==> src/rtl/account_ram_arbiter_if.sv <==
// Bus bundle between the two account-RAM requesters, the arbiter and the RAM.
// slave  : arbiter view (request/RAM read data in; grants, read returns, RAM
//          command, owner and lock_err out).
// master : environment view (the opposite directions).
interface account_ram_arbiter_if #(
  parameter int unsigned RAM_DATA_WIDTH = 16,
  parameter int unsigned ADDR_WIDTH     = 4
);
  // ATM state-machine requester
  logic                      fsm_req;
  logic                      fsm_we;
  logic                      fsm_lock;
  logic [ADDR_WIDTH-1:0]     fsm_addr;
  logic [RAM_DATA_WIDTH-1:0] fsm_wdata;
  logic                      fsm_gnt;
  logic                      fsm_rvalid;
  logic [RAM_DATA_WIDTH-1:0] fsm_rdata;
  // card-handler requester
  logic                      card_req;
  logic                      card_we;
  logic                      card_lock;
  logic [ADDR_WIDTH-1:0]     card_addr;
  logic [RAM_DATA_WIDTH-1:0] card_wdata;
  logic                      card_gnt;
  logic                      card_rvalid;
  logic [RAM_DATA_WIDTH-1:0] card_rdata;
  // single-port account RAM, 1-cycle read latency
  logic                      ram_en;
  logic                      ram_we;
  logic [ADDR_WIDTH-1:0]     ram_addr;
  logic [RAM_DATA_WIDTH-1:0] ram_wdata;
  logic [RAM_DATA_WIDTH-1:0] ram_rdata;
  // lock status
  logic [1:0]                owner;
  logic                      lock_err;

  modport slave (
    input  fsm_req, fsm_we, fsm_lock, fsm_addr, fsm_wdata,
    input  card_req, card_we, card_lock, card_addr, card_wdata,
    input  ram_rdata,
    output fsm_gnt, fsm_rvalid, fsm_rdata,
    output card_gnt, card_rvalid, card_rdata,
    output ram_en, ram_we, ram_addr, ram_wdata,
    output owner, lock_err
  );

  modport master (
    output fsm_req, fsm_we, fsm_lock, fsm_addr, fsm_wdata,
    output card_req, card_we, card_lock, card_addr, card_wdata,
    output ram_rdata,
    input  fsm_gnt, fsm_rvalid, fsm_rdata,
    input  card_gnt, card_rvalid, card_rdata,
    input  ram_en, ram_we, ram_addr, ram_wdata,
    input  owner, lock_err
  );
endinterface

==> src/rtl/account_ram_arbiter.sv <==
// Two-requester arbiter (ATM FSM, card handler) in front of a single-port
// account RAM. Round-robin on ties, optional lock that reserves the RAM for one
// requester, and an idle timeout that forcibly releases an abandoned lock.
// Ports: clk, rst_n (async active-low), bus (account_ram_arbiter_if.slave):
//   requests in, same-cycle grants and RAM command out, next-cycle read
//   returns, owner (0 none / 1 fsm / 2 card) and lock_err timeout pulse.
module account_ram_arbiter #(
  parameter int unsigned RAM_DATA_WIDTH = 16,
  parameter int unsigned ADDR_WIDTH     = 4,
  parameter int unsigned LOCK_TIMEOUT   = 16
) (
  input logic                  clk,
  input logic                  rst_n,
  account_ram_arbiter_if.slave bus
);
  localparam int unsigned CNT_W = $clog2(LOCK_TIMEOUT + 1);

  typedef enum logic [1:0] {
    OWN_NONE = 2'd0,
    OWN_FSM  = 2'd1,
    OWN_CARD = 2'd2
  } owner_e;

  owner_e                    owner_q;
  logic                      last_card_q;  // 1: card was granted most recently
  logic [CNT_W-1:0]          cnt_q;
  logic                      fsm_rvalid_q;
  logic                      card_rvalid_q;
  logic                      lock_err_q;

  logic                      owner_req_c;
  logic                      timeout_c;
  logic                      fsm_gnt_c;
  logic                      card_gnt_c;
  logic                      ram_en_c;
  logic                      ram_we_c;
  logic [ADDR_WIDTH-1:0]     ram_addr_c;
  logic [RAM_DATA_WIDTH-1:0] ram_wdata_c;

  // Owner's request and timeout decision. The count saturates at
  // LOCK_TIMEOUT; the release is taken in the following cycle only if the owner
  // is still silent, so an owner request arriving then keeps the lock.
  always_comb begin
    owner_req_c = 1'b0;
    case (owner_q)
      OWN_FSM:  owner_req_c = bus.fsm_req;
      OWN_CARD: owner_req_c = bus.card_req;
      default:  owner_req_c = 1'b0;
    endcase
    timeout_c = (owner_q != OWN_NONE) && !owner_req_c &&
                (cnt_q == CNT_W'(LOCK_TIMEOUT));
  end

  // Grant selection: owner only while locked, otherwise round-robin on ties.
  always_comb begin
    fsm_gnt_c  = 1'b0;
    card_gnt_c = 1'b0;
    if (rst_n) begin
      case (owner_q)
        OWN_FSM:  fsm_gnt_c  = bus.fsm_req;
        OWN_CARD: card_gnt_c = bus.card_req;
        default: begin
          if (bus.fsm_req && bus.card_req) begin
            fsm_gnt_c  = last_card_q;
            card_gnt_c = !last_card_q;
          end else begin
            fsm_gnt_c  = bus.fsm_req;
            card_gnt_c = bus.card_req;
          end
        end
      endcase
    end
  end

  // RAM command mux; idle bus is all zeros.
  always_comb begin
    ram_en_c    = 1'b0;
    ram_we_c    = 1'b0;
    ram_addr_c  = '0;
    ram_wdata_c = '0;
    if (fsm_gnt_c) begin
      ram_en_c    = 1'b1;
      ram_we_c    = bus.fsm_we;
      ram_addr_c  = bus.fsm_addr;
      ram_wdata_c = bus.fsm_wdata;
    end else if (card_gnt_c) begin
      ram_en_c    = 1'b1;
      ram_we_c    = bus.card_we;
      ram_addr_c  = bus.card_addr;
      ram_wdata_c = bus.card_wdata;
    end
  end

  // Lock ownership, round-robin history, idle counter and read-return tracking.
  always_ff @(posedge clk or negedge rst_n) begin
    if (!rst_n) begin
      owner_q       <= OWN_NONE;
      last_card_q   <= 1'b1;
      cnt_q         <= '0;
      fsm_rvalid_q  <= 1'b0;
      card_rvalid_q <= 1'b0;
      lock_err_q    <= 1'b0;
    end else begin
      fsm_rvalid_q  <= fsm_gnt_c && !bus.fsm_we;
      card_rvalid_q <= card_gnt_c && !bus.card_we;
      lock_err_q    <= timeout_c;

      // A grant (re)sets ownership from its lock bit; only the owner can be
      // granted while locked, so this also covers the unlock case.
      if (fsm_gnt_c) begin
        last_card_q <= 1'b0;
        owner_q     <= bus.fsm_lock ? OWN_FSM : OWN_NONE;
      end else if (card_gnt_c) begin
        last_card_q <= 1'b1;
        owner_q     <= bus.card_lock ? OWN_CARD : OWN_NONE;
      end else if (timeout_c) begin
        owner_q <= OWN_NONE;
      end

      if ((owner_q == OWN_NONE) || owner_req_c || timeout_c) begin
        cnt_q <= '0;
      end else if (cnt_q != CNT_W'(LOCK_TIMEOUT)) begin
        cnt_q <= cnt_q + CNT_W'(1);
      end
    end
  end

  assign bus.fsm_gnt     = fsm_gnt_c;
  assign bus.card_gnt    = card_gnt_c;
  assign bus.ram_en      = ram_en_c;
  assign bus.ram_we      = ram_we_c;
  assign bus.ram_addr    = ram_addr_c;
  assign bus.ram_wdata   = ram_wdata_c;
  assign bus.fsm_rvalid  = fsm_rvalid_q;
  assign bus.card_rvalid = card_rvalid_q;
  // Read data is the RAM output in the return cycle, zero otherwise.
  assign bus.fsm_rdata   = fsm_rvalid_q  ? bus.ram_rdata : '0;
  assign bus.card_rdata  = card_rvalid_q ? bus.ram_rdata : '0;
  assign bus.owner       = owner_q;
  assign bus.lock_err    = lock_err_q;
endmodule

==> src/flat_wrapper.sv <==
// flat-port wrapper written by rule: the top's interface ports become plain ports
module account_ram_arbiter_flat 
#(
  parameter int unsigned RAM_DATA_WIDTH = 16,
  parameter int unsigned ADDR_WIDTH     = 4,
  parameter int unsigned LOCK_TIMEOUT   = 16
)
  (clk, rst_n, bus_fsm_req, bus_fsm_we, bus_fsm_lock, bus_fsm_addr, bus_fsm_wdata, bus_card_req, bus_card_we, bus_card_lock, bus_card_addr, bus_card_wdata, bus_ram_rdata, bus_fsm_gnt, bus_fsm_rvalid, bus_fsm_rdata, bus_card_gnt, bus_card_rvalid, bus_card_rdata, bus_ram_en, bus_ram_we, bus_ram_addr, bus_ram_wdata, bus_owner, bus_lock_err);
  account_ram_arbiter_if #(.RAM_DATA_WIDTH(RAM_DATA_WIDTH), .ADDR_WIDTH(ADDR_WIDTH)) bus_i ();
  input logic clk;
  input logic rst_n;
  input wire logic [$bits(bus_i.fsm_req)-1:0] bus_fsm_req;
  input wire logic [$bits(bus_i.fsm_we)-1:0] bus_fsm_we;
  input wire logic [$bits(bus_i.fsm_lock)-1:0] bus_fsm_lock;
  input wire logic [$bits(bus_i.fsm_addr)-1:0] bus_fsm_addr;
  input wire logic [$bits(bus_i.fsm_wdata)-1:0] bus_fsm_wdata;
  input wire logic [$bits(bus_i.card_req)-1:0] bus_card_req;
  input wire logic [$bits(bus_i.card_we)-1:0] bus_card_we;
  input wire logic [$bits(bus_i.card_lock)-1:0] bus_card_lock;
  input wire logic [$bits(bus_i.card_addr)-1:0] bus_card_addr;
  input wire logic [$bits(bus_i.card_wdata)-1:0] bus_card_wdata;
  input wire logic [$bits(bus_i.ram_rdata)-1:0] bus_ram_rdata;
  output wire logic [$bits(bus_i.fsm_gnt)-1:0] bus_fsm_gnt;
  output wire logic [$bits(bus_i.fsm_rvalid)-1:0] bus_fsm_rvalid;
  output wire logic [$bits(bus_i.fsm_rdata)-1:0] bus_fsm_rdata;
  output wire logic [$bits(bus_i.card_gnt)-1:0] bus_card_gnt;
  output wire logic [$bits(bus_i.card_rvalid)-1:0] bus_card_rvalid;
  output wire logic [$bits(bus_i.card_rdata)-1:0] bus_card_rdata;
  output wire logic [$bits(bus_i.ram_en)-1:0] bus_ram_en;
  output wire logic [$bits(bus_i.ram_we)-1:0] bus_ram_we;
  output wire logic [$bits(bus_i.ram_addr)-1:0] bus_ram_addr;
  output wire logic [$bits(bus_i.ram_wdata)-1:0] bus_ram_wdata;
  output wire logic [$bits(bus_i.owner)-1:0] bus_owner;
  output wire logic [$bits(bus_i.lock_err)-1:0] bus_lock_err;
  assign bus_i.fsm_req = bus_fsm_req;
  assign bus_i.fsm_we = bus_fsm_we;
  assign bus_i.fsm_lock = bus_fsm_lock;
  assign bus_i.fsm_addr = bus_fsm_addr;
  assign bus_i.fsm_wdata = bus_fsm_wdata;
  assign bus_i.card_req = bus_card_req;
  assign bus_i.card_we = bus_card_we;
  assign bus_i.card_lock = bus_card_lock;
  assign bus_i.card_addr = bus_card_addr;
  assign bus_i.card_wdata = bus_card_wdata;
  assign bus_i.ram_rdata = bus_ram_rdata;
  assign bus_fsm_gnt = bus_i.fsm_gnt;
  assign bus_fsm_rvalid = bus_i.fsm_rvalid;
  assign bus_fsm_rdata = bus_i.fsm_rdata;
  assign bus_card_gnt = bus_i.card_gnt;
  assign bus_card_rvalid = bus_i.card_rvalid;
  assign bus_card_rdata = bus_i.card_rdata;
  assign bus_ram_en = bus_i.ram_en;
  assign bus_ram_we = bus_i.ram_we;
  assign bus_ram_addr = bus_i.ram_addr;
  assign bus_ram_wdata = bus_i.ram_wdata;
  assign bus_owner = bus_i.owner;
  assign bus_lock_err = bus_i.lock_err;
  account_ram_arbiter #(.RAM_DATA_WIDTH(RAM_DATA_WIDTH), .ADDR_WIDTH(ADDR_WIDTH), .LOCK_TIMEOUT(LOCK_TIMEOUT)) u_core (.clk(clk), .rst_n(rst_n), .bus(bus_i));
endmodule
==> config.mk <==
export PLATFORM = ihp-sg13g2
export DESIGN_NAME = account_ram_arbiter_flat
export DESIGN_NICKNAME = d
export VERILOG_FILES = /design/src/rtl/account_ram_arbiter_if.sv /design/src/rtl/account_ram_arbiter.sv /design/src/flat_wrapper.sv
export SDC_FILE = /design/constraint.sdc
export NUM_CORES = 1
export LEC_CHECK = 0
export BUFFER_PORTS_ARGS = -buffer_cell sg13g2_buf_2
export CORE_ASPECT_RATIO = 0.8
export CORE_MARGIN = 20
export CORE_UTILIZATION = 35
export DETAILED_ROUTE_END_ITERATION = 8
export PLACE_DENSITY = 0.75
export SYNTH_ARGS = -nofsm -noshare
export SYNTH_HDL_FRONTEND = slang
export SYNTH_SLANG_ARGS = --single-unit
export TNS_END_PERCENT = 1
==> constraint.sdc <==
create_clock -name clk -period 1.1 [get_ports clk]
set_input_delay 0.11 -clock clk [delete_from_list [all_inputs] [get_ports clk]]
set_output_delay 0.11 -clock clk [all_outputs]
set_load 0.01 [all_outputs]
Word level (Yosys, flattened, before mapping)

Index checks and enable logic that the tools add are counted.

Word-level logic and storage cells: 53
Flip-flop bits (word level): 11
Output and inout port bits: 61
Bits of input ports: 64

Reduce and logical (&&, ||, !) cells: 16
Eq/ne operators: 4
Add/subtract/negate cells: 1
Mux-type cells: 26

Operators by type and width:

| cell                | count |
|---|---|
| $mux 16             | 4 |
| $mux 1              | 11 |
| $mux 5              | 2 |
| $mux 2              | 4 |
| $mux 4              | 2 |
| $pmux 1 s2          | 3 |
| $reduce_bool 2->1   | 3 |
| $add 5x1->5 const B | 1 |
| $eq 5x5->1 const B  | 1 |
| $logic_and 1x1->1   | 5 |
| $ne 5x5->1 const B  | 1 |
| $logic_not 1->1     | 4 |
| $reduce_bool 3->1   | 1 |
| $eq 2x1->1 const B  | 1 |
| $eq 2x2->1 const B  | 1 |
| $logic_not 2->1     | 1 |
| $logic_or 1x1->1    | 2 |

Logic depth before layout (Yosys ltp)

Gate-level depths: netlist of the first run.

Depth after elaboration: 8
Mapped depth: 6
Mapped depth without buffers: 4

Least setup slack after synthesis of the first run

OpenSTA, ideal clock, no wires.

Path type: register -> register
Start: reg u_core.owner_q[0], in the netlist u_core.bus.owner[0]
End: reg u_core.owner_q[0], in the netlist u_core.bus.owner[0]
Library setup time: 0.119 ns
Required time: 0.981 ns
Data arrival time: 0.767 ns
Cell stages (with the launch flop): 6
Buffers on the path: 1
Setup slack: 0.214 ns
Clock period less this slack: 0.886 ns
Path through: dfrbpq_1 > nor2b_2 > o21ai_1 > buf_4 > a221oi_1 > mux2_1

Cells in the longest elaborated chain, start to end: 6
Elaborated cells between the ends (all ways): 14
Those cells by class: 2 x eq/ne; 7 x mux; 5 x reduce/logical

RTL lines:

| element                                  | line                                                 | text |
|---|---|---|
| start: declaration                       | account_ram_arbiter.sv:24                            | `owner_e owner_q;` |
| start signal: assignment                 | account_ram_arbiter.sv:112                           | `owner_q <= bus.fsm_lock ? OWN_FSM : OWN_NONE;` |
| start signal: assignment                 | account_ram_arbiter.sv:115                           | `owner_q <= bus.card_lock ? OWN_CARD : OWN_NONE;` |
| $eq 2x2->1 or $eq 2x1->1 (tied branches) | account_ram_arbiter.sv:45, account_ram_arbiter.sv:59 |  |
| $pmux 1 s2                               | account_ram_arbiter.sv:45                            | `case (owner_q)` |
| $logic_not 1->1                          | account_ram_arbiter.sv:50                            | `timeout_c = (owner_q != OWN_NONE) && !owner_req_c &&` |
| $logic_and 1x1->1 (2 in a row)           | account_ram_arbiter.sv:50                            |  |
| $reduce_bool 3->1 (no line)              | n/a                                                  |  |

Parallel ways exist; a longest one is shown, timed or not.
A chain may end at the register's enable or synchronous reset.

Worst setup path in the final report of the first run

Start: reg u_core.owner_q[0], in the netlist u_core.bus.owner[0]
End: out bus_ram_en

Cells in the longest elaborated chain, start to end: 5
Elaborated cells between the ends (all ways): 8
Those cells by class: 2 x eq/ne; 6 x mux

RTL lines:

| element                                  | line                      | text |
|---|---|---|
| $eq 2x2->1 or $eq 2x1->1 (tied branches) | account_ram_arbiter.sv:59 | `case (owner_q)` |
| $pmux 1 s2                               | account_ram_arbiter.sv:59 |  |
| $mux 1                                   | account_ram_arbiter.sv:58 | `if (rst_n) begin` |
| $mux 1                                   | account_ram_arbiter.sv:86 | `end else if (card_gnt_c) begin` |
| $mux 1 *                                 | account_ram_arbiter.sv:81 | `if (fsm_gnt_c) begin` |
| end: declaration                         | flat_wrapper.sv:29        | `output wire logic [$bits(bus_i.ram_en)-1:0] bus_ram_en;` |

Mark *: on every way between the ends. The rest lies on a longest branch, timed or not.

==> reports/qor.txt, run 1 <==
Area share of and/or/nand/nor cells after synthesis -> 0.366
Final setup vio count -> 24
Cell taking the most area after synthesis -> dfrbpq_1
Compound-gate portion of the synthesized area -> 0.153
Synth Register Bits -> 11
F_max -> 870 MHz
Mux share of post-synthesis cell area -> 0.0186
Clock-pin slew of the registers on the worst-case setup and hold paths -> 0.04 ns
Congestion Overflow GR -> 0
Post-route standard cell area excluding fillers -> 3310 um2
Startpoint types -> flip-flop
Number of buffers on the longest clock path -> 2
Pin count of the biggest net entering global routing -> 9
Number of top-level design ports -> 125
Final Wtd Congestion -> 0.659
DRC violation count after routing -> 0
Core area -> 5020 um2
Dominant combinational cell family by area after synthesis -> simple AND/OR/NAND/NOR gates
Tap cell count -> 0
Library cell with the highest instance count after synthesis -> and2_1
Number of nets in the layout -> 372
Starting density of the core -> 0.388
DR WL/cell -> 23.6 um
Aggregate global-route resource usage -> 0.0732
Critical path type -> flip-flop to output pin
Final number of hold-violating endpoints -> 0
Xor and xnor fraction of the mapped netlist area -> 0.0224
Vertical die dimension -> 107 um
TritonCTS clock tree -> built
Post-synth net total -> 227
Final worst path period need -> 1.15 ns
Via density -> 4.80
Worst ir drop on vdd -> 6.77 mV
RSZ-0062 raised after global routing -> yes
Worst slew slack as a fraction of its limit -> 0.915
Detail Route Antenna Nets -> 0
Dpl ws -> 0.0566 ns
First-pass detailed-route iteration total -> 4
CTS H-Tree Depth -> 1
Full die area -> 13200 um2
Share of layout cells above drive strength 1 -> 0.479
Skew-Pair Late Insertion Delay -> 0.17 ns
Placed instance area -> 3090 um2
Commonest cells post-synth -> 36 x and2_1, 27 x inv_1, 23 x nand3_1, 23 x o21ai_1, 11 x dfrbpq_1
Final hold slack -> 0.0652 ns
Outcome -> finished with violations
Share of the yosys chip area belonging to registers -> 0.277
Site Rows -> 16
Power per Cell Area -> 618 nW/um2
Area added between synthesis and finish -> 69.9%
Final period utilization -> 1.04
Netlist cell types -> 26
First-iteration detailed-routing DRC count -> 49
Setup TNS -> -0.770 ns
Mean area per synthesized cell -> 11.9 um2
Post-synthesis instance total -> 163
Synth warn -> 1
Transition time at the pin with the least slew margin -> 0.213 ns
Final setup skew -> 0.00414 ns
Required time at the endpoint of the critical path -> 0.99 ns
Max FO, Critical Path -> 5
Detail Placement HPWL -> 6410 um
Horizontal die dimension -> 123 um
Root buf cell -> buf_4
Wire length of the first global-routing pass -> 10500 um
IO buf count -> 124
Tot Pwr -> 2040 uW
Final worst setup slack -> -0.0492 ns
Combined area of all synthesized cells -> 1950 um2
Critical path data arrival time -> 1.04 ns
Sort of element at the end of the critical path -> output pin
Ranking of synthesized cells by area -> dfrbpq_1 28%, and2_1 17%, nand3_1 11%, o21ai_1 11%, inv_1 7.5%
Initial antenna violation count -> 0
Type of the tightest min-delay check -> input pin to flip-flop
Max-cap violations -> 0
TritonCTS buffer count -> 3
Max-fanout violation count -> 0
Dominant register cell in the synthesized netlist -> dfrbpq_1
CTS Sinks -> 11
Yosys top cell area share -> 0.277
Detailed-route wire length -> 7240 um
Max Slew Vio Count -> 0
Violations in the final reports -> setup timing
Vias in the first global route -> 1476
Leakage power figure -> 0.133 uW
Via count -> 1475
Ant diodes -> 0
## layer usage
layer,wire (um),up-vias,GRT usage,part of all wire
Metal4,30,0,0,0.0041
Metal5,0,-,0,0
Metal3,3860,12,0.138,0.53
Metal1,-,825,-,-
Metal2,3350,638,0.157,0.46
## registers in the layout (all words and copies together), names as in the netlist
name	count
u_core.cnt_q	5
u_core.bus.fsm_rvalid	1
u_core.bus.card_rvalid	1
u_core.last_card_q	1
u_core.bus.owner	2
u_core.bus.lock_err	1
## report_power, final
| part | internal, uW | switching [uW] |
|---|---|---|
| sequential | 665 | 67.7 |
| combinational | 613 | 515 |
| clock | 103 | 81.2 |
## cell families (layout without fill, tap and decap cells)
logic type             count (synthesis)  count (layout)
AO/OA/AOI/OAI                         31              31
flip-flops                            11              11
XOR/XNOR                               3               3
buffers and inverters                 38             182
AND/OR/NAND/NOR                       78              78
multiplexers                           2               2
## worst paths after layout
check | startpoint | to | slack (ns) | cells past startpoint
max | u_core.bus.owner[0] | bus_ram_en | -0.05 | 7
min | bus_fsm_we | u_core.bus.fsm_rvalid | 0.07 | 2
max reg2reg | u_core.bus.owner[0] | u_core.bus.owner[0] | 0.06 | 6
min reg2reg | u_core.last_card_q | u_core.last_card_q | 0.32 | 1
max in group asynchronous | rst_n | u_core.bus.card_rvalid | 0.65 | 2
min in group asynchronous | rst_n | u_core.bus.owner[0] | 0.18 | 1
## critical path, stage by stage, from the launching register on
cell and delay (ns):
dfrbpq_2 0.20, nor2b_2 0.10, o21ai_1 0.15, buf_8 0.13, buf_8 0.07, nand2_2 0.08
nand2_1 0.06, buf_2 0.09
## metrics by stage
step           std cells   util
6_report             307  0.659
5_1_grt              307  0.659
4_1_cts              307  0.655
3_5_place_dp         293  0.615
3_3_place_gp         293  0.615
2_1_floorplan        163      -
## what timing repair did
action,in CTS,in global routing
endpoints found under the setup margin,22,25
hold buffers,0,0
gates resized for setup,12,3
setup buffers,10,0
pin swaps,20,7
## area by class of cell
type	count	area, um2
inverters	27	151
flip-flops and latches	11	541
fillers	284	1710
multi-input cells	114	1090
repair buffers	151	1480
clock inverters	1	5.44
clock buffers	3	43.5
## placed cells by master (no fill, tap or decap)
master	count
a221oi_1	2
nor2_1	5
inv_2	2
xor2_1	1
a21oi_1	4
nor2b_1	3
nor3_2	1
nor4_1	1
or3_1	1
dfrbpq_2	1
o21ai_1	23
xnor2_1	2
inv_1	26
buf_2	129
buf_8	9
nand2_1	2
a21o_1	1
and2_1	36
nor3_1	2
a22oi_1	1
buf_1	13
nand2b_1	2
nand3_1	23
buf_4	3
nand2_2	1
dfrbpq_1	10
mux2_1	2
nor2b_2	1
Power figures use the tool's default switching activity.
==> inputs of run 2 (changes only) <==
CORE_MARGIN = 25   (was 20)
SLEW_MARGIN = 30   (was unset)
==> run 2 against run 1 <==
Net effect:
- the run still ends with setup timing unresolved
- critical path depth shrank 1
- clock skew rose by 0.0018 ns
- final area down 1.9%
- sequential share of layout area grew 0.43 points
- count of clock-buffer cells in the layout is the same
- register-to-register slack lost 0.13 ns
- fmax decreased by 3.7%
- utilization shrank 4.7 points
- clock power up 3%
- worst setup slack lost 0.044 ns
- highest routed layer unchanged
==> reports/qor.txt, run 2 (synthesis gave the netlist of run 1 again) <==
Hold path cells -> 2 (unchanged)
TritonCTS buffer count -> 3 (unchanged)
Wire length of the first global-routing pass -> 11400 um (was 10500 um)
Max Slew Vio Count -> 0 (unchanged)
Startpoint types -> flip-flop (unchanged)
Max-fanout violation count -> 0 (unchanged)
Number of buffers on the longest clock path -> 2 (unchanged)
Endpoint of the lowest-slack register-to-register path -> u_core.bus.owner[0] (unchanged)
Part of the total power dissipated in combinational logic -> 0.534 (was 0.552)
F_max -> 838 MHz (was 870 MHz)
Critical path data arrival time -> 1.08 ns (was 1.04 ns)
CTS Sinks -> 11 (unchanged)
Power per Cell Area -> 614 nW/um2 (was 618 nW/um2)
Cell Int Power -> 1290 uW (was 1380 uW)
Placed instance area -> 3040 um2 (was 3090 um2)
Global routing usage on Metal4 -> 0 (unchanged)
Metal3 usage in global routing -> 0.116 (was 0.138)
Skew-Pair Late Insertion Delay -> 0.17 ns (about the same)
Required time at the endpoint of the critical path -> 0.99 ns (about the same)
Site Rows -> 17 (was 16)
Sort of element at the end of the critical path -> output pin (unchanged)
Outcome -> finished with violations (unchanged)
Leakage power figure -> 0.146 uW (was 0.133 uW)
Type of the tightest min-delay check -> input pin to flip-flop (unchanged)
Via count -> 1492 (was 1475)
Final number of hold-violating endpoints -> 0 (unchanged)
Initial antenna violation count -> 0 (unchanged)
Commonest non-fill, non-tap cell in the layout -> buf_2 (unchanged)
Area added between synthesis and finish -> 66.6% (was 69.9%)
Detailed-route wire length -> 8050 um (was 7240 um)
Aggregate global-route resource usage -> 0.0666 (was 0.0732)
Min-delay src -> bus_fsm_we (unchanged)
Final worst path period need -> 1.19 ns (was 1.15 ns)
Via density -> 4.77 (was 4.80)
Metal4 layer wire length in the routed design -> 81 um (was 30 um)
Share of layout cells above drive strength 1 -> 0.450 (was 0.479)
Sequential cell fraction of total power -> 0.371 (was 0.358)
Vias in the first global route -> 1509 (was 1476)
Detail Route Antenna Nets -> 0 (unchanged)
Horizontal die dimension -> 133 um (was 123 um)
Most utilized layer in the global route result -> Metal2 (unchanged)
Final worst setup slack -> -0.0932 ns (was -0.0492 ns)
Transition time at the pin with the least slew margin -> 0.214 ns (was 0.213 ns)
RSZ-0062 raised after global routing -> yes (unchanged)
Worst reg2reg setup slack -> -0.07 ns (was 0.06 ns)
Final setup vio count -> 25 (was 24)
Final setup skew -> 0.00598 ns (was 0.00414 ns)
CTS H-Tree Depth -> 1 (unchanged)
Top reg by flops -> u_core.cnt_q (unchanged)
Setup TNS -> -1.72 ns (was -0.770 ns)
Core area -> 5310 um2 (was 5020 um2)
Worst ir drop on vdd -> 6.05 mV (was 6.77 mV)
Congestion Overflow GR -> 0 (unchanged)
Critical path type -> flip-flop to output pin (unchanged)
Detail Placement HPWL -> 6960 um (was 6410 um)
Beginning of the worst register-to-register path -> u_core.bus.owner[0] (unchanged)
Worst hold path endpoint -> u_core.bus.fsm_rvalid (unchanged)
Vertical die dimension -> 117 um (was 107 um)
Tot Pwr -> 1990 uW (was 2040 uW)
Number of nets in the layout -> 378 (was 372)
Ant diodes -> 0 (unchanged)
Worst slew slack as a fraction of its limit -> 0.915 (about the same)
Fraction of power spent switching nets -> 0.351 (was 0.325)
Full die area -> 15600 um2 (was 13200 um2)
Post-route standard cell area excluding fillers -> 3240 um2 (was 3310 um2)
Max FO, Critical Path -> 7 (was 5)
IO buf count -> 124 (unchanged)
Starting density of the core -> 0.367 (was 0.388)
Clock-pin slew of the registers on the worst-case setup and hold paths -> 0.04 ns (about the same)
Root buf cell -> buf_4 (unchanged)
First-pass detailed-route iteration total -> 4 (unchanged)
Commonest cells after routing, fill and taps aside -> 128 x buf_2, 36 x and2_1, 27 x inv_1, 26 x buf_1 (was 129 x buf_2, 36 x and2_1, 26 x inv_1, 23 x nand3_1, 23 x o21ai_1)
Metal2 usage -> 0.154 (was 0.157)
Violations in the final reports -> setup timing (unchanged)
Clock network fraction of total power -> 0.095 (was 0.090)
Final period utilization -> 1.08 (was 1.04)
Pin count of the biggest net entering global routing -> 9 (unchanged)
DRC violation count after routing -> 0 (unchanged)
WL Metal3 -> 4100 um (was 3860 um)
Max-cap violations -> 0 (unchanged)
Final Wtd Congestion -> 0.666 (was 0.659)
First-iteration detailed-routing DRC count -> 85 (was 49)
Max reg flops -> 5 (unchanged)
Total net switching power -> 698 uW (was 664 uW)
Cell count of the worst reg-to-reg path -> 8 (was 6)
DR WL/cell -> 25.7 um (was 23.6 um)
Number of top-level design ports -> 125 (unchanged)
End-of-flow core utilization -> 0.611 (was 0.659)
TritonCTS clock tree -> built (unchanged)
Final hold slack -> 0.0618 ns (was 0.0652 ns)
Post-route Metal2 wirelength -> 3870 um (was 3350 um)
Tap cell count -> 0 (unchanged)
## run 2: cell types whose count changed in the layout (fill, tap and decap cells not counted)
cell	previous run	this run
dfrbpq_1	10	8
buf_8	9	2
buf_2	129	128
dfrbpq_2	1	3
buf_4	3	4
inv_1	26	27
buf_1	13	26
inv_2	2	1
## run 2: metrics by stage
| stage | worst slack (ns) | instances |
|---|---|---|
| 2_1_floorplan | 0.214 | 163 |
| 3_3_place_gp | 0.0765 | 293 |
| 3_5_place_dp | 0.0195 | 293 |
| 4_1_cts | -0.0583 | 313 |
| 5_1_grt | -0.177 | 313 |
| 6_report | -0.0932 | 313 |
## run 2: area by class of cell
| class | count | area, um2 |
|---|---|---|
| Inverter | 27 | 149 |
| Multi-Input combinational cell | 114 | 1090 |
| Clock inverter | 1 | 5.44 |
| Clock buffer | 3 | 43.5 |
| Fill cell | 332 | 2060 |
| Timing Repair Buffer | 157 | 1410 |
| Sequential cell | 11 | 544 |
## run 2: power by group through the flow
stage | Sequential (uW) | Clock (uW) | Combinational [uW]
after floorplan | 736 | 0 | 579
after global placement | 730 | 0 | 878
after detailed placement | 738 | 0 | 888
after CTS | 732 | 193 | 1040
after global routing | 748 | 215 | 1170
final | 738 | 189 | 1060
## run 2: how the worst max path moves through the flow
stage	from	end	slack, ns	cells past startpoint
after floorplan	u_core.bus.owner[0]	u_core.bus.owner[0]	0.21	5
after global placement	u_core.bus.owner[0]	bus_ram_wdata[10]	0.08	6
after detailed placement	u_core.bus.owner[0]	bus_ram_wdata[10]	0.02	6
after CTS	u_core.bus.owner[0]	bus_ram_wdata[10]	-0.06	6
after global routing	u_core.bus.owner[0]	bus_ram_addr[0]	-0.18	6
final	u_core.bus.owner[0]	bus_ram_wdata[8]	-0.09	6
## run 2: per-layer routing
metal   share of wire  vias to the layer above
Metal1              -                      833
Metal2           0.48                      643
Metal3           0.51                       16
Metal4          0.010                        0
Metal5              0                        -
## run 2: what timing repair did
item | CTS | global route
setup endpoints to repair | 24 | 26
setup buffers | 16 | 1
gates resized for setup | 10 | 2
pin swaps | 29 | 4
hold buffers | 0 | 0
## run 2: critical path, stage by stage (launching register included)
cell and delay, ns:
dfrbpq_2 0.20, nor2b_2 0.09, o21ai_1 0.18, buf_2 0.17, nand3_1 0.10, o21ai_1 0.06, buf_2 0.11
==> inputs of run 3 (changes only) <==
PLACE_DENSITY = unset   (was 0.75)
PLACE_DENSITY_LB_ADDON = 0.05   (was unset)
==> run 3 against run 2 <==
Net effect:
- the run still ends with setup timing unresolved
- via count down 1.7%
- global-route usage shrank 0.38 points
- sequential power shrank 1%
- final area fell by 0.89%
- highest routed layer unchanged
- largest power group unchanged
==> reports/qor.txt, run 3 (synthesis gave the netlist of run 1 again) <==
Max FO, Critical Path -> 8 (was 7)
Final worst path period need -> 1.13 ns (was 1.19 ns)
Max-cap violations -> 0 (unchanged)
Sort of element at the end of the critical path -> output pin (unchanged)
Sequential cell fraction of total power -> 0.366 (was 0.371)
Ant diodes -> 0 (unchanged)
Max-fanout violation count -> 0 (unchanged)
Via density -> 4.84 (was 4.77)
Required time at the endpoint of the critical path -> 0.99 ns (about the same)
Detail Placement HPWL -> 6790 um (was 6960 um)
Core area -> 5310 um2 (unchanged)
Aggregate global-route resource usage -> 0.0628 (was 0.0666)
F_max -> 888 MHz (was 838 MHz)
Share of layout cells above drive strength 1 -> 0.472 (was 0.450)
CTS Sinks -> 11 (unchanged)
Detail Route Antenna Nets -> 0 (unchanged)
Post-layout instance count excluding filler cells -> 303 (was 313)
Sequential cell area -> 544 um2 (unchanged)
Final worst setup slack -> -0.0265 ns (was -0.0932 ns)
Max reg flops -> 5 (unchanged)
Vertical die dimension -> 117 um (unchanged)
Final setup vio count -> 21 (was 25)
Total net switching power -> 656 uW (was 698 uW)
IO buf count -> 124 (unchanged)
Part of the total power dissipated in combinational logic -> 0.539 (was 0.534)
First-pass detailed-route iteration total -> 4 (unchanged)
Post-route Metal2 wirelength -> 4410 um (was 3870 um)
TritonCTS buffer count -> 3 (unchanged)
Leakage power figure -> 0.149 uW (was 0.146 uW)
Worst slew slack as a fraction of its limit -> 0.906 (was 0.915)
Final number of hold-violating endpoints -> 0 (unchanged)
Wire length of the first global-routing pass -> 10600 um (was 11400 um)
Transition time at the pin with the least slew margin -> 0.235 ns (was 0.214 ns)
Number of top-level design ports -> 125 (unchanged)
Worst ir drop on vdd -> 5.15 mV (was 6.05 mV)
Clock-pin slew of the registers on the worst-case setup and hold paths -> 0.05 ns (was 0.04 ns)
Congestion Overflow GR -> 0 (unchanged)
Final period utilization -> 1.02 (was 1.08)
Violations in the final reports -> setup timing (unchanged)
Initial antenna violation count -> 0 (unchanged)
Area added between synthesis and finish -> 65.1% (was 66.6%)
Tot Pwr -> 1990 uW (about the same)
Number of nets in the layout -> 368 (was 378)
Commonest non-fill, non-tap cell in the layout -> buf_2 (unchanged)
Multi-input logic area -> 1090 um2 (unchanged)
Horizontal die dimension -> 133 um (unchanged)
DRC violation count after routing -> 0 (unchanged)
Starting density of the core -> 0.367 (unchanged)
Quantity of hold-fixing buffers added after cts -> 0 (unchanged)
Post-placement cell count -> 293 (unchanged)
First-iteration detailed-routing DRC count -> 110 (was 85)
Pin count of the biggest net entering global routing -> 9 (unchanged)
Root buf cell -> buf_4 (unchanged)
Metal4 layer wire length in the routed design -> 47 um (was 81 um)
Cell Int Power -> 1330 uW (was 1290 uW)
DR WL/cell -> 25.3 um (was 25.7 um)
Outcome -> finished with violations (unchanged)
Via count -> 1466 (was 1492)
WL Metal3 -> 3210 um (was 4100 um)
Full die area -> 15600 um2 (unchanged)
CTS H-Tree Depth -> 1 (unchanged)
Number of buffers on the longest clock path -> 2 (unchanged)
Skew-Pair Late Insertion Delay -> 0.17 ns (about the same)
Critical path data arrival time -> 1.02 ns (was 1.08 ns)
TritonCTS clock tree -> built (unchanged)
RSZ-0062 raised after global routing -> yes (unchanged)
Site Rows -> 17 (unchanged)
Vias in the first global route -> 1468 (was 1509)
Commonest cells after routing, fill and taps aside -> 126 x buf_2, 36 x and2_1, 27 x inv_1, 23 x nand3_1, 23 x o21ai_1 (was 128 x buf_2, 36 x and2_1, 27 x inv_1, 26 x buf_1)
Tap cell count -> 0 (unchanged)
Type of the tightest min-delay check -> input pin to flip-flop (unchanged)
Final Wtd Congestion -> 0.584 (was 0.666)
Clock network fraction of total power -> 0.095 (about the same)
Power per Cell Area -> 618 nW/um2 (was 614 nW/um2)
Fraction of power spent switching nets -> 0.330 (was 0.351)
Final setup skew -> 0.00596 ns (was 0.00598 ns)
Count of filler cells inserted in the layout -> 325 (was 332)
Top reg by flops -> u_core.cnt_q (unchanged)
Detailed-route wire length -> 7660 um (was 8050 um)
Max Slew Vio Count -> 0 (unchanged)
Startpoint types -> flip-flop (unchanged)
Critical path type -> flip-flop to output pin (unchanged)
[run 3: path summary, 6_finish.rpt]
check                                         start                     to  slack [ns]  cells past startpoint
min in group asynchronous                     rst_n        u_core.cnt_q[3]        0.14                      1
worst min register to register   u_core.last_card_q     u_core.last_card_q        0.29                      1
worst max-delay path            u_core.bus.owner[0]       bus_ram_wdata[6]       -0.03                      7
max in group asynchronous                     rst_n        u_core.cnt_q[1]        0.65                      2
worst max register to register  u_core.bus.owner[0]    u_core.bus.owner[0]        0.15                      6
worst min-delay path                     bus_fsm_we  u_core.bus.fsm_rvalid        0.06                      2
[run 3: layout make-up]
cell class	count	area share
clock buffers	3	0.0135
clock inverters	1	0.00169
inverters	27	0.0463
multi-input cells	114	0.339
flip-flops and latches	11	0.169
repair buffers	147	0.430
[run 3: per-layer routing]
layer,part of all wire,up-vias,global-route usage
Metal2,0.57,641,0.164
Metal1,-,813,-
Metal5,0,-,0
Metal3,0.42,12,0.0947
Metal4,0.0061,0,0
[run 3: metrics by stage]
step	setup TNS (ns)	setup WS, ns	cell area [um2]	hold WS, ns	utilization
2_1_floorplan	0	0.214	1950	0.166	-
3_3_place_gp	0	0.0393	3050	0.238	0.575
3_5_place_dp	0	0.0116	3050	0.239	0.575
4_1_cts	-0.407	-0.0365	3200	0.0568	0.603
5_1_grt	-2.00	-0.108	3220	0.0618	0.606
6_report	-0.230	-0.0265	3220	0.0568	0.606
[run 3: what timing repair did]
action / CTS / global route
setup endpoints to repair: 24 / 24
pin swaps: 25 / 4
gates resized for setup: 9 / 4
setup buffers: 6 / 1
[run 3: worst max-delay path, cell delays in order, from the launching register on]
cell	delay (ns)
dfrbpq_2	0.20
nor2b_2	0.09
o21ai_1	0.09
buf_4	0.14
buf_8	0.09
nand3_1	0.07
o21ai_1	0.06
buf_2	0.11
[run 3: power by group through the flow]
stage | clock (uW) | combinational (uW) | sequential, uW
global placement | 0 | 930 | 720
floorplan | 0 | 579 | 736
finish | 189 | 1070 | 727
global route | 210 | 1170 | 736
CTS | 192 | 1060 | 722
detailed placement | 0 | 931 | 721
